[config.mk]
export PLATFORM = asap7
export DESIGN_NAME = ddr4_rd_perf_master
export DESIGN_NICKNAME = d
export VERILOG_FILES = /design/src/rtl/ddr4_perf_pkg.sv /design/src/rtl/ddr4_rd_perf_master.sv
export SDC_FILE = /design/constraint.sdc
export NUM_CORES = 1
export LEC_CHECK = 0
export BUFFER_PORTS_ARGS = -buffer_cell BUFx4_ASAP7_75t_R
export CAP_MARGIN = 30
export CORE_AREA = 1 1 22.9 23.1
export CORNER = WC
export DETAILED_ROUTE_END_ITERATION = 12
export DIE_AREA = 0 0 23.9 24.1
export PLACE_DENSITY = 0.61
export SLEW_MARGIN = 5
export SYNTH_ARGS = -nofsm -noshare
export SYNTH_HDL_FRONTEND = slang
export SYNTH_SLANG_ARGS = --single-unit
[constraint.sdc]
# times in ps, capacitances in fF
create_clock -name clk -period 740 [get_ports clk]
set_input_delay 74 -clock clk [delete_from_list [all_inputs] [get_ports clk]]
set_output_delay 74 -clock clk [all_outputs]
set_load 5 [all_outputs]
[src/rtl/ddr4_perf_pkg.sv]
// Shared types and encodings for the DDR4 read performance master.
// Holds the FSM state enum, the AXI burst/response codes and the default widths.
package ddr4_perf_pkg;

    localparam int DEF_ID_WTH          = 4;
    localparam int DEF_ADDR_WTH        = 33;
    localparam int DEF_LEN_WTH         = 8;
    localparam int DEF_DATA_WTH        = 512;
    localparam int DEF_RESP_WTH        = 2;
    localparam int DEF_MAX_OUTSTANDING = 8;

    localparam logic [1:0] BURST_FIXED = 2'b00;
    localparam logic [1:0] BURST_INCR  = 2'b01;
    localparam logic [1:0] BURST_WRAP  = 2'b10;

    localparam logic [1:0] RESP_OKAY   = 2'b00;
    localparam logic [1:0] RESP_EXOKAY = 2'b01;
    localparam logic [1:0] RESP_SLVERR = 2'b10;
    localparam logic [1:0] RESP_DECERR = 2'b11;

    typedef enum logic [1:0] {
        IDLE  = 2'd0,
        ISSUE = 2'd1,
        DRAIN = 2'd2,
        DONE  = 2'd3
    } perf_state_e;

    function automatic logic [31:0] sat_inc(input logic [31:0] v);
        return (v == 32'hFFFF_FFFF) ? v : v + 32'd1;
    endfunction

endpackage

[src/rtl/ddr4_rd_perf_master.sv]
// AXI read traffic generator: issues cmd_num_bursts INCR bursts from cmd_addr,
// bounds outstanding reads, and reports cycle/beat counts plus protocol errors.
module ddr4_rd_perf_master
    import ddr4_perf_pkg::*;
#(
    parameter int AXI_ID_WTH      = DEF_ID_WTH,
    parameter int AXI_ADDR_WTH    = DEF_ADDR_WTH,
    parameter int AXI_LEN_WTH     = DEF_LEN_WTH,
    parameter int AXI_DATA_WTH    = DEF_DATA_WTH,
    parameter int AXI_RESP_WTH    = DEF_RESP_WTH,
    parameter int MAX_OUTSTANDING = DEF_MAX_OUTSTANDING
) (
    input  logic                    clk,
    input  logic                    rst,
    input  logic                    cmd_valid,
    output logic                    cmd_ready,
    input  logic [AXI_ADDR_WTH-1:0] cmd_addr,
    input  logic [15:0]             cmd_num_bursts,
    input  logic [AXI_LEN_WTH-1:0]  cmd_len,
    output logic [AXI_ID_WTH-1:0]   arid,
    output logic [AXI_ADDR_WTH-1:0] araddr,
    output logic [AXI_LEN_WTH-1:0]  arlen,
    output logic [2:0]              arsize,
    output logic [1:0]              arburst,
    output logic                    arvalid,
    input  logic                    arready,
    input  logic [AXI_ID_WTH-1:0]   rid,
    input  logic [AXI_DATA_WTH-1:0] rdata,
    input  logic [AXI_RESP_WTH-1:0] rresp,
    input  logic                    rlast,
    input  logic                    rvalid,
    output logic                    rready,
    output logic                    busy,
    output logic                    done,
    output logic [31:0]             cycle_count,
    output logic [31:0]             beat_count,
    output logic                    err_last,
    output logic                    err_resp
);

    localparam int                    BYTES    = AXI_DATA_WTH / 8;
    localparam logic [2:0]            SIZE     = 3'($clog2(BYTES));
    localparam int                    OUT_WTH  = $clog2(MAX_OUTSTANDING + 1);
    localparam logic [OUT_WTH-1:0]    OUT_MAX  = OUT_WTH'(MAX_OUTSTANDING);

    perf_state_e             state, state_next;
    logic [AXI_LEN_WTH-1:0]  len_q;
    logic [AXI_LEN_WTH-1:0]  beat_idx;
    logic [15:0]             bursts_left, left_next;
    logic [OUT_WTH-1:0]      outstanding, out_next;
    logic [AXI_ADDR_WTH-1:0] burst_bytes;
    logic                    cmd_hs, ar_hs, r_hs, last_hs, can_issue;
    logic                    unused_rbus;

    // Read data and ID are only counted, never inspected.
    assign unused_rbus = ^{rid, rdata};

    assign cmd_ready = (state == IDLE);
    assign busy      = (state != IDLE);
    assign rready    = (state == ISSUE) || (state == DRAIN);

    assign arid    = '0;
    assign arlen   = len_q;
    assign arsize  = busy ? SIZE : 3'd0;
    assign arburst = busy ? BURST_INCR : 2'b00;

    assign cmd_hs  = cmd_valid && cmd_ready;
    assign ar_hs   = arvalid && arready;
    assign r_hs    = rvalid && rready;
    assign last_hs = r_hs && rlast;

    assign burst_bytes = (AXI_ADDR_WTH'(len_q) + AXI_ADDR_WTH'(1)) << SIZE;
    assign left_next   = bursts_left - 16'(ar_hs);
    assign can_issue   = (out_next < OUT_MAX);

    // A stray rlast with nothing outstanding must not wrap the counter.
    always_comb begin
        out_next = outstanding;
        if (ar_hs && !last_hs)
            out_next = outstanding + OUT_WTH'(1);
        else if (!ar_hs && last_hs && (outstanding != '0))
            out_next = outstanding - OUT_WTH'(1);
    end

    always_comb begin
        state_next = state;
        case (state)
            IDLE:    if (cmd_hs) state_next = (cmd_num_bursts == 16'd0) ? DONE : ISSUE;
            ISSUE:   if (ar_hs && (bursts_left == 16'd1)) state_next = DRAIN;
            DRAIN:   if (out_next == '0) state_next = DONE;
            DONE:    state_next = IDLE;
            default: state_next = IDLE;
        endcase
    end

    always_ff @(posedge clk) begin
        if (rst) begin
            state       <= IDLE;
            outstanding <= '0;
            araddr      <= '0;
            arvalid     <= 1'b0;
            len_q       <= '0;
            bursts_left <= '0;
            beat_idx    <= '0;
            done        <= 1'b0;
            cycle_count <= '0;
            beat_count  <= '0;
            err_last    <= 1'b0;
            err_resp    <= 1'b0;
        end else begin
            state       <= state_next;
            outstanding <= out_next;
            done        <= (state == DONE);
            if (cmd_hs) begin
                araddr      <= cmd_addr;
                len_q       <= cmd_len;
                bursts_left <= cmd_num_bursts;
                arvalid     <= (cmd_num_bursts != 16'd0);
                beat_idx    <= '0;
                cycle_count <= '0;
                beat_count  <= '0;
                err_last    <= 1'b0;
                err_resp    <= 1'b0;
            end else begin
                if (ar_hs) begin
                    araddr      <= araddr + burst_bytes;
                    bursts_left <= left_next;
                end
                // Re-evaluate arvalid only when no address is pending, so a
                // presented address holds until it is accepted.
                if ((state == ISSUE) && (ar_hs || !arvalid))
                    arvalid <= (left_next != 16'd0) && can_issue;
                if (rready)
                    cycle_count <= sat_inc(cycle_count);
                if (r_hs) begin
                    beat_count <= sat_inc(beat_count);
                    beat_idx   <= rlast ? '0 : beat_idx + AXI_LEN_WTH'(1);
                    if (rlast != (beat_idx == len_q))
                        err_last <= 1'b1;
                    if (rresp != '0)
                        err_resp <= 1'b1;
                end
            end
        end
    end

endmodule

==> results of run 1 <==
## layout make-up
cell class | count | area share
multi-input combinational | 629 | 0.454
sequential | 139 | 0.278
timing repair buffer | 192 | 0.133
clock buffer | 19 | 0.0425
inverter | 137 | 0.0413
tap | 162 | 0.0324
clock inverter | 13 | 0.0169
tie | 6 | 0.00180
## layer usage
| layer | track usage | vias up | part of all wire |
|---|---|---|---|
| M5 | 0.0229 | 0 | 0.036 |
| M4 | 0.0388 | 93 | 0.12 |
| M6 | 0 | 0 | 0 |
| M7 | 0 | - | 0 |
| M2 | 0.131 | 4735 | 0.39 |
| M3 | 0.115 | 452 | 0.46 |
| M1 | - | 3540 | - |
## cells in the mapped netlist (all sizes together)
master | instances | share of area
OR3 | 67 | 0.049
AO21 | 44 | 0.032
NOR3 | 7 | 0.0094
BUF | 81 | 0.053
AND4 | 11 | 0.0094
XOR2 | 6 | 0.0081
AO211 | 1 | 0.0020
OA21 | 28 | 0.024
NOR2 | 27 | 0.021
AND3 | 66 | 0.049
DFFHQN | 139 | 0.34
AOI21 | 17 | 0.017
AOI211 | 1 | 0.0015
AO32 | 8 | 0.0078
XNOR2 | 55 | 0.074
AND5 | 11 | 0.011
FA | 2 | 0.0034
OAI21 | 31 | 0.030
OR4 | 20 | 0.017
AND2 | 75 | 0.055
INV | 137 | 0.050
OAI22 | 2 | 0.0025
NAND2 | 40 | 0.029
AO221 | 5 | 0.0061
OR5 | 14 | 0.014
MAJ | 7 | 0.0077
OR2 | 45 | 0.033
OA221 | 2 | 0.0039
TIELO | 1 | 0.00037
OA211 | 34 | 0.033
AOI221 | 2 | 0.0034
NAND3 | 1 | 0.0013
## power groups by stage
| stage | sequential [mW] | combinational [mW] | clock, mW |
|---|---|---|---|
| after floorplan | 0.207 | 0.114 | 0 |
| after global placement | 0.210 | 0.139 | 0 |
| after detailed placement | 0.210 | 0.139 | 0 |
| after CTS | 0.205 | 0.140 | 0.252 |
| after global routing | 0.206 | 0.145 | 0.260 |
| final | 0.205 | 0.138 | 0.247 |
## state kept, by name (all words and copies together), names as in the netlist
register / flops
araddr: 33
err_resp: 1
bursts_left: 16
state: 2
outstanding: 4
err_last: 1
beat_idx: 8
beat_count: 32
done: 1
cycle_count: 32
arlen: 8
arvalid: 1
## stage by stage
| stage | std cells | utilization | instance area [sq um] |
|---|---|---|---|
| after floorplan | 992 | - | 119 |
| after global placement | 1264 | 0.286 | 137 |
| after detailed placement | 1264 | 0.286 | 137 |
| after CTS | 1296 | 0.304 | 146 |
| after global routing | 1297 | 0.304 | 146 |
| final | 1297 | 0.304 | 146 |
## kinds of logic (layout without fill, tap and decap cells)
kind of cell / count (synthesis) / after routing
fa+ha+maj: 9 / 9
flops: 139 / 139
simple gates: 384 / 384
compound gates: 175 / 175
buf+inv: 218 / 361
other cells: 1 / 6
xor+xnor: 61 / 61
## what timing repair did
item,4_1_cts,5_1_grt
gates resized for setup,0,0
hold buffers,0,1
endpoints found under the hold margin,0,1
setup buffers,0,0
## critical path, delay by kind of cell (launching register included)
family	cells	cell delay, ps
simple gates	1	68
compound gates	3	92
fa+ha+maj	3	138
xor+xnor	2	121
buf+inv	3	129
flops	1	113
## worst paths after layout
kind | from | endpoint | cells past startpoint
max | arlen[0] | araddr[31] | 12
min | rst | arvalid | 2
max reg2reg | arlen[0] | araddr[31] | 12
min reg2reg | cycle_count[31] | cycle_count[31] | 1
==> results.sh, run 1 <==
export IMPL_status="finished clean"
export IMPL_cts_tree="built"
export IMPL_drc=0
export IMPL_maxSlewViolCount=0
export IMPL_grt_start_max_net_pins=70
export IMPL_fmax_mhz=1450
export IMPL_hp_class="input port to register"
export IMPL_cts_inserted_buffers=17
export IMPL_clk_pin_slew_ps=20
export IMPL_p_sw_mw=0.174
export IMPL_cp_start_kind="register"
export IMPL_critPathRequiredTime_ps=831
export IMPL_fin_skew_ps=9.08
export IMPL_final_nets=1705
export IMPL_r2r_setup_slack_ps=49
export IMPL_rows=81
export IMPL_post_drt_wl_per_cell_um=2.24
export IMPL_multi_input_area_sq_um=66.1
export IMPL_wl_m4_um=336
export IMPL_end_kind="register"
export IMPL_gp_congestion=0.522
export IMPL_layout_setup_ws_ps=48.6
export IMPL_synth_compound_area_frac=0.164
export IMPL_cts_max_path_buffers=2
export IMPL_synth_area_per_cell_sq_um=0.121
export IMPL_core_sq_um=478
export IMPL_yosysWarnings=1
export IMPL_m2_length_mm=1.13
export IMPL_ys_seq_area_frac=0.341
export IMPL_place_ws_ps=46.0
export IMPL_drive_above_1_share=0.421
export IMPL_synthCells=987
export IMPL_synth_xor_area_share=0.0826
export IMPL_fin_hold_ws_ps=10.8
export IMPL_final_hold_viol_count=0
export IMPL_power_mw=0.590
export IMPL_start_util=0.249
export IMPL_final_setup_tns_ps=0
export IMPL_io_buffer_count=179
export IMPL_grt_pass1_vias=8334
export IMPL_clock_sinks=139
export IMPL_die_area_sq_um=576
export IMPL_p_clk_frac=0.419
export IMPL_layout_commonest_cell="BUFx4"
export IMPL_dpl_hpwl_mm=2.23
export IMPL_yosys_area_share_simple=0.298
export IMPL_rsz0062_at_grt="false"
export IMPL_diodes=0
export IMPL_dr_pass1_iters=4
export IMPL_die_height_um=24.1
export IMPL_overflow=0
export IMPL_period_needed_ps=691
export IMPL_dr_total_vias=8820
export IMPL_comb_power_share=0.234
export IMPL_post_route_period_util=0.934
export IMPL_die_w_um=23.9
export IMPL_viasPerCell=6.80
export IMPL_synth_comb_area_leader="simple AND/OR/NAND/NOR gates"
export IMPL_ys_types=37
export IMPL_first_iter_violations=169
export IMPL_cellPowerDensity_mw_per_mm2=4050
export IMPL_worst_setup_path_type="register to register"
export IMPL_drt_total_wl_mm=2.91
export IMPL_synth_area_sq_um=119
export IMPL_route_m3_wl_mm=1.33
export IMPL_cts_htree_levels=4
export IMPL_cpPeakStageDelay_ps=113
export IMPL_power_frac_seq=0.347
export IMPL_worstMarginPinSlew_ps=197
export IMPL_grt_pass1_wl_mm=4.43
export IMPL_ir_drop_uv=3660
export IMPL_layout_common_cells="179 x BUFx4, 139 x DFFHQNx1, 135 x INVx1, 75 x AND2x2, 67 x OR3x1"
export IMPL_slew_headroom=0.384
export IMPL_power_leakage_nw=2140
export IMPL_seqCellArea_sq_um=40.5
export IMPL_area_growth_pct=22.4
export IMPL_drv_cap=0
export IMPL_ios=702
export IMPL_setup_violations=0
export IMPL_clkLatencyLatePin_ps=118
export IMPL_crit_arrival_ps=783
export IMPL_synth_seq_cells=139
export IMPL_ant_nets=0
export IMPL_grt_usage=0.0622
export IMPL_swShare=0.295
export IMPL_fillerInstances=2197
export IMPL_p_int_mw=0.414
export IMPL_cpMaxStageDelayCell="DFFHQNx1"
export IMPL_synthAdderAreaFrac=0.0111
export IMPL_crit_chain="XNOR2x2 -> FAx1 -> INVx1 -> FAx1 -> INVx1 -> MAJx2 -> AOI21x1 -> AOI221x1 -> BUFx2 -> OR4x1 -> XNOR2x2 -> AO32x1"
export IMPL_clock_root_buffer="BUFx8"
export IMPL_crit_fanout=12
Note: power is estimated with default switching activity, not from simulation.
==> run 2: changes to the inputs <==
--- a/config.mk
+++ b/config.mk
@@ -5,13 +5,14 @@
 export SDC_FILE = /design/constraint.sdc
 export NUM_CORES = 1
 export LEC_CHECK = 0
-export BUFFER_PORTS_ARGS = -buffer_cell BUFx4_ASAP7_75t_R
+export ABC_AREA = 1
+export BUFFER_PORTS_ARGS = -buffer_cell BUFx2_ASAP7_75t_R
 export CAP_MARGIN = 30
-export CORE_AREA = 1 1 22.9 23.1
+export CORE_AREA = 1 1 23 23.2
 export CORNER = WC
 export DETAILED_ROUTE_END_ITERATION = 12
-export DIE_AREA = 0 0 23.9 24.1
-export PLACE_DENSITY = 0.61
+export DIE_AREA = 0 0 24 24.2
+export PLACE_DENSITY = 0.63
 export SLEW_MARGIN = 5
 export SYNTH_ARGS = -nofsm -noshare
 export SYNTH_HDL_FRONTEND = slang
==> run 2 against run 1 <==
  * Die area increased by 0.84%
  * Synthesized cell count grew 10%
  * First-iteration DRC count down 18%
  * Combinational power increased by 150%
  * Via count increased by 13%
  * Count of clock-buffer cells in the layout is 6 higher
  * Fmax rose by 1.8%
  * Highest routed layer unchanged
==> results.sh, run 2 <==
export IMPL_cts_tree="built"
export IMPL_rsz0062_at_grt="false"
export IMPL_p_sw_mw=0.316
export IMPL_p_int_mw=0.511
export IMPL_cts_max_path_buffers=2
export IMPL_drv_cap=0
export IMPL_use_m3=0.127
export IMPL_rows=81
export IMPL_seqCellArea_sq_um=40.5
export IMPL_setup_violations=0
export IMPL_ant_nets=0
export IMPL_synth_common_cells="165 x INVx1, 139 x DFFHQNx1, 98 x AND3x1"
export IMPL_drt_total_wl_mm=3.10
export IMPL_area_growth_pct=19.7
export IMPL_ios=702
export IMPL_grt_pass1_wl_mm=4.78
export IMPL_hold_end="bursts_left[0]"
export IMPL_ir_drop_uv=3840
export IMPL_min_path_cells=2
export IMPL_grt_start_max_net_pins=44
export IMPL_power_leakage_nw=1960
export IMPL_regToRegEndpoint="araddr[15]"
export IMPL_final_setup_tns_ps=0
export IMPL_comb_power_share=0.413
export IMPL_grt_usage=0.0653
export IMPL_clkLatencyLatePin_ps=120
export IMPL_period_needed_ps=679
export IMPL_swShare=0.381
export IMPL_synth_top_area_frac=0.318
export IMPL_fin_cells=1462
export IMPL_synth_flop_cell="DFFHQNx1"
export IMPL_yosysWarnings=1
export IMPL_ys_seq_area_frac=0.318
export IMPL_use_m2=0.146
export IMPL_synth_area_sq_um=128
export IMPL_cp_start_kind="register"
export IMPL_final_hold_viol_count=0
export IMPL_cts_inserted_buffers=17
export IMPL_die_height_um=24.2
export IMPL_worstMarginPinSlew_ps=207
export IMPL_fillerInstances=2240
export IMPL_crit_fanout=5
export IMPL_first_iter_violations=139
export IMPL_utilization=0.319
export IMPL_multi_input_area_sq_um=75.6
export IMPL_ys_top_cells_by_area="DFFHQNx1 32%, OA21x2 7.4%, AND3x1 6.7%"
export IMPL_crit_arrival_ps=765
export IMPL_reg_top3="araddr x33, beat_count x32, cycle_count x32"
export IMPL_gp_congestion=0.545
export IMPL_overflow=0
export IMPL_crit_chain="XNOR2x2 -> FAx1 -> INVx1 -> FAx1 -> OAI21x1 -> OAI21x1 -> NAND2x2 -> AOI21x1 -> BUFx2 -> NOR2x1 -> OR3x1 -> AOI21x1"
export IMPL_cpMaxStageDelayCell="DFFHQNx1"
export IMPL_power_frac_seq=0.294
export IMPL_synthCells=1089
export IMPL_die_w_um=24
export IMPL_largest_register="araddr"
export IMPL_slew_headroom=0.353
export IMPL_use_m4=0.0217
export IMPL_grt_busiest_layer="M2"
export IMPL_cpPeakStageDelay_ps=114
export IMPL_maxSlewViolCount=0
export IMPL_diodes=0
export IMPL_r2r_cells=12
export IMPL_yosysTopAreaCell="DFFHQNx1"
export IMPL_worst_setup_path_type="register to register"
export IMPL_cellPowerDensity_mw_per_mm2=5420
export IMPL_end_kind="register"
export IMPL_cts_htree_levels=4
export IMPL_grt_pass1_vias=9343
export IMPL_async_flop_share=0
export IMPL_io_buffer_count=179
export IMPL_ys_types=39
export IMPL_drc=0
export IMPL_viasPerCell=6.81
export IMPL_rr_startpoint="arlen[0]"
export IMPL_r2r_setup_slack_ps=61
export IMPL_post_route_period_util=0.917
export IMPL_dr_total_vias=9961
export IMPL_place_inst=1402
export IMPL_start_util=0.266
export IMPL_min_from="cmd_num_bursts[0]"
export IMPL_drive_above_1_share=0.355
export IMPL_dpl_hpwl_mm=2.40
export IMPL_largest_reg_flops=33
export IMPL_synth_most_common_cell="INVx1"
export IMPL_core_sq_um=479
export IMPL_clock_root_buffer="BUFx8"
export IMPL_critPathRequiredTime_ps=826
export IMPL_clk_pin_slew_ps=19
export IMPL_clock_sinks=139
export IMPL_layout_common_cells="222 x BUFx2, 162 x INVx1, 139 x DFFHQNx1, 98 x AND3x1, 97 x NAND2x1"
export IMPL_synth_seq_cells=139
export IMPL_die_area_sq_um=581
export IMPL_dr_pass1_iters=4
export IMPL_cts_setup_buffers=0
export IMPL_hp_class="input port to register"
export IMPL_post_drt_wl_per_cell_um=2.12
export IMPL_layout_commonest_cell="BUFx2"
export IMPL_p_clk_frac=0.293
export IMPL_synth_area_per_cell_sq_um=0.117
export IMPL_fmax_mhz=1470
export IMPL_fin_skew_ps=12.1
export IMPL_status="finished clean"
export IMPL_final_nets=1871
-- run 2: worst max-delay path: cells and delay by family, from the launching register on --
family | cells | cell delay (ps)
compound gates | 4 | 148
xor+xnor | 1 | 76
fa+ha+maj | 2 | 130
buf+inv | 2 | 87
flops | 1 | 114
simple gates | 3 | 90
-- run 2: cell type report --
cell class,instances,area share
Inverter,173,0.0506
Multi-Input combinational cell,727,0.495
Tie cell,6,0.00172
Clock inverter,6,0.00344
Tap cell,162,0.0309
Sequential cell,139,0.265
Clock buffer,25,0.0455
Timing Repair Buffer,224,0.108
-- run 2: cell families after synthesis --
family / after synthesis / share of synthesized area
simple gates: 412 / 0.310
compound gates: 288 / 0.247
buf+inv: 222 / 0.0900
flops: 139 / 0.318
xor+xnor: 24 / 0.0303
fa+ha+maj: 3 / 0.00423
other cells: 1 / 0.000343
-- run 2: worst max path at each step --
stage	start	slack [ps]	end
after global routing	arlen[0]	31	araddr[15]
after detailed placement	arlen[0]	67	araddr[27]
after floorplan	arlen[0]	126	araddr[27]
after CTS	arlen[0]	59	araddr[15]
final	arlen[0]	61	araddr[15]
after global placement	arlen[0]	75	araddr[27]
-- run 2: power groups by stage --
stage / clock network [mW] / registers, mW / logic [mW]
after floorplan: 0 / 0.243 / 0.292
after global placement: 0 / 0.249 / 0.340
after detailed placement: 0 / 0.249 / 0.343
after CTS: 0.247 / 0.244 / 0.346
after global routing: 0.255 / 0.245 / 0.361
final: 0.243 / 0.244 / 0.342
-- run 2: routing by layer --
layer	part of all wire	routed length, um
M2	0.41	1260
M3	0.47	1440
M4	0.078	240
M5	0.048	150
M6	0	0
M7	0	0
-- run 2: timing repair --
item | CTS | global route
gates resized for setup | 0 | 0
endpoints found under the hold margin | 29 | 0
hold buffers | 29 | 0
-- run 2: per-stage QoR --
step / hold WS (ps) / power (mW) / setup WS [ps] / instance area (sq um)
5_1_grt: 5.16 / 0.861 / 31.3 / 153
6_report: 12.0 / 0.829 / 61.2 / 153
4_1_cts: 7.87 / 0.837 / 59.5 / 153
3_3_place_gp: 77.5 / 0.589 / 74.8 / 143
3_5_place_dp: 78.3 / 0.592 / 66.7 / 143
2_1_floorplan: 75.7 / 0.535 / 126 / 128
==> run 3: changes to the inputs <==
--- a/config.mk
+++ b/config.mk
@@ -8,11 +8,13 @@
 export ABC_AREA = 1
 export BUFFER_PORTS_ARGS = -buffer_cell BUFx2_ASAP7_75t_R
 export CAP_MARGIN = 30
+export CELL_PAD_IN_SITES_DETAIL_PLACEMENT = 0
+export CELL_PAD_IN_SITES_GLOBAL_PLACEMENT = 1
 export CORE_AREA = 1 1 23 23.2
 export CORNER = WC
 export DETAILED_ROUTE_END_ITERATION = 12
 export DIE_AREA = 0 0 24 24.2
-export PLACE_DENSITY = 0.63
+export PLACE_DENSITY = 0.8
 export SLEW_MARGIN = 5
 export SYNTH_ARGS = -nofsm -noshare
 export SYNTH_HDL_FRONTEND = slang
==> run 3 against run 2 <==
  * Worst setup slack better by 14 ps
  * Die area is the same
  * Utilization is essentially flat
  * Fmax grew 2.1%
  * Sequential power hardly changed
  * Largest power group unchanged
==> results.sh, run 3 (synthesis results as in run 2) <==
export IMPL_status="finished clean"
export IMPL_clkLatencyLatePin_ps=123
export IMPL_critPathRequiredTime_ps=831
export IMPL_place_ws_ps=70.9
export IMPL_grt_usage=0.0655
export IMPL_overflow=0
export IMPL_setup_violations=0
export IMPL_dr_pass1_iters=3
export IMPL_startpoint="cycle_count[0]"
export IMPL_min_from="cmd_addr[23]"
export IMPL_fillerInstances=2202
export IMPL_drc=0
export IMPL_cpMaxStageDelayCell="DFFHQNx1"
export IMPL_gp_congestion=0.537
export IMPL_slew_headroom=0.178
export IMPL_ir_drop_uv=3760
export IMPL_grt_start_max_net_pins=44
export IMPL_multi_input_area_sq_um=75.6
export IMPL_first_iter_violations=124
export IMPL_layout_commonest_cell="BUFx2"
export IMPL_grt_pass1_vias=9253
export IMPL_dpl_cell_area_sq_um=143
export IMPL_end_kind="register"
export IMPL_fin_hold_ws_ps=13.2
export IMPL_cts_max_path_buffers=2
export IMPL_utilization=0.318
export IMPL_ios=702
export IMPL_power_leakage_nw=1960
export IMPL_largest_reg_flops=33
export IMPL_seqCellArea_sq_um=40.5
export IMPL_fin_skew_ps=12.6
export IMPL_p_sw_mw=0.317
export IMPL_comb_power_share=0.415
export IMPL_final_nets=1870
export IMPL_path_buf_inv=1
export IMPL_final_hold_viol_count=0
export IMPL_post_route_period_util=0.898
export IMPL_layout_setup_ws_ps=75.3
export IMPL_power_mw=0.827
export IMPL_clock_root_buffer="BUFx8"
export IMPL_die_height_um=24.2
export IMPL_final_setup_tns_ps=0
export IMPL_swShare=0.383
export IMPL_fin_cells=1462
export IMPL_r2r_setup_slack_ps=75
export IMPL_dpl_hpwl_mm=2.40
export IMPL_power_frac_seq=0.295
export IMPL_rsz0062_at_grt="false"
export IMPL_cts_tree="built"
export IMPL_cts_setup_buffers=0
export IMPL_viasPerCell=6.80
export IMPL_cpPeakStageDelay_ps=92
export IMPL_io_buffer_count=179
export IMPL_drv_cap=0
export IMPL_drt_total_wl_mm=3.09
export IMPL_clk_pin_slew_ps=20
export IMPL_p_clk_frac=0.290
export IMPL_crit_chain="NOR2x1 -> NAND2x1 -> NOR2x1 -> NAND2x1 -> NOR2x1 -> NAND2x1 -> NOR2x1 -> AND2x2 -> AND2x2 -> AOI21x1 -> INVx1 -> OR3x1 -> AOI21x1"
export IMPL_drive_above_1_share=0.355
export IMPL_cp_start_kind="register"
export IMPL_largest_register="araddr"
export IMPL_cts_htree_levels=4
export IMPL_worst_setup_path_type="register to register"
export IMPL_dr_total_vias=9948
export IMPL_p_int_mw=0.508
export IMPL_reg_top3="araddr x33, beat_count x32, cycle_count x32"
export IMPL_ant_nets=0
export IMPL_timing_critical_path_mode_cell="NOR2x1"
export IMPL_clock_sinks=139
export IMPL_hp_class="input port to register"
export IMPL_period_needed_ps=665
export IMPL_grt_pass1_wl_mm=4.78
export IMPL_core_sq_um=479
export IMPL_worstMarginPinSlew_ps=263
export IMPL_place_inst=1401
export IMPL_crit_arrival_ps=756
export IMPL_postLayoutCellArea_sq_um=153
export IMPL_area_growth_pct=19.6
export IMPL_rr_startpoint="cycle_count[0]"
export IMPL_path_delay_family="simple AND/OR/NAND/NOR gates"
export IMPL_crit_fanout=10
export IMPL_maxSlewViolCount=0
export IMPL_start_util=0.266
export IMPL_diodes=0
export IMPL_cellPowerDensity_mw_per_mm2=5420
export IMPL_post_drt_wl_per_cell_um=2.11
export IMPL_die_w_um=24
export IMPL_layout_common_cells="222 x BUFx2, 162 x INVx1, 139 x DFFHQNx1, 98 x AND3x1, 97 x NAND2x1"
export IMPL_rows=81
export IMPL_cts_inserted_buffers=17
export IMPL_die_area_sq_um=581
export IMPL_fmax_mhz=1500
## run 3: cell types whose count changed in the layout (fill, tap and decap cells not counted)
cell    previous run  this run
BUFx10             5         3
BUFx4f             1         3
INVx5              3         2
INVx6              0         1
## run 3: what timing repair did
action                     CTS  global route
gates resized for setup      0             0
hold endpoints to repair    29             0
hold buffers                29             0
setup endpoints to repair    0             0
## run 3: worst paths after layout
| path | end | depth (start not counted) |
|---|---|---|
| worst max register to register | cycle_count[7] | 13 |
| worst min register to register | cycle_count[12] | 1 |
| worst min-delay path | araddr[23] | 4 |
| worst max-delay path | cycle_count[7] | 13 |
## run 3: power groups by stage
stage | Combinational [mW] | Sequential [mW] | Clock, mW
after global routing | 0.362 | 0.245 | 0.251
after CTS | 0.346 | 0.244 | 0.244
after global placement | 0.342 | 0.249 | 0
after detailed placement | 0.344 | 0.249 | 0
final | 0.343 | 0.244 | 0.240
after floorplan | 0.292 | 0.243 | 0
## run 3: per-layer routing
metal  up-vias  routed length (um)  global-route usage
M7           -                   0                   0
M6           0                   0                   0
M5           0                 167              0.0278
M4         142                 262              0.0246
M3         517                1360               0.119
M2        5326                1290               0.152
M1        3963                   -                   -
## run 3: final cells by class
type,instances,area share
Tap cell,162,0.0310
Multi-Input combinational cell,727,0.495
Clock buffer,26,0.0449
Inverter,173,0.0506
Timing Repair Buffer,223,0.107
Clock inverter,6,0.00353
Sequential cell,139,0.266
Tie cell,6,0.00172
## run 3: worst reg2reg max path, stage delays in order, from the launching register on
cell	delay, ps
DFFHQNx1	92
NOR2x1	37
NAND2x1	25
NOR2x1	26
NAND2x1	31
NOR2x1	33
NAND2x1	27
NOR2x1	34
AND2x2	52
AND2x2	35
AOI21x1	75
INVx1	84
OR3x1	68
AOI21x1	20
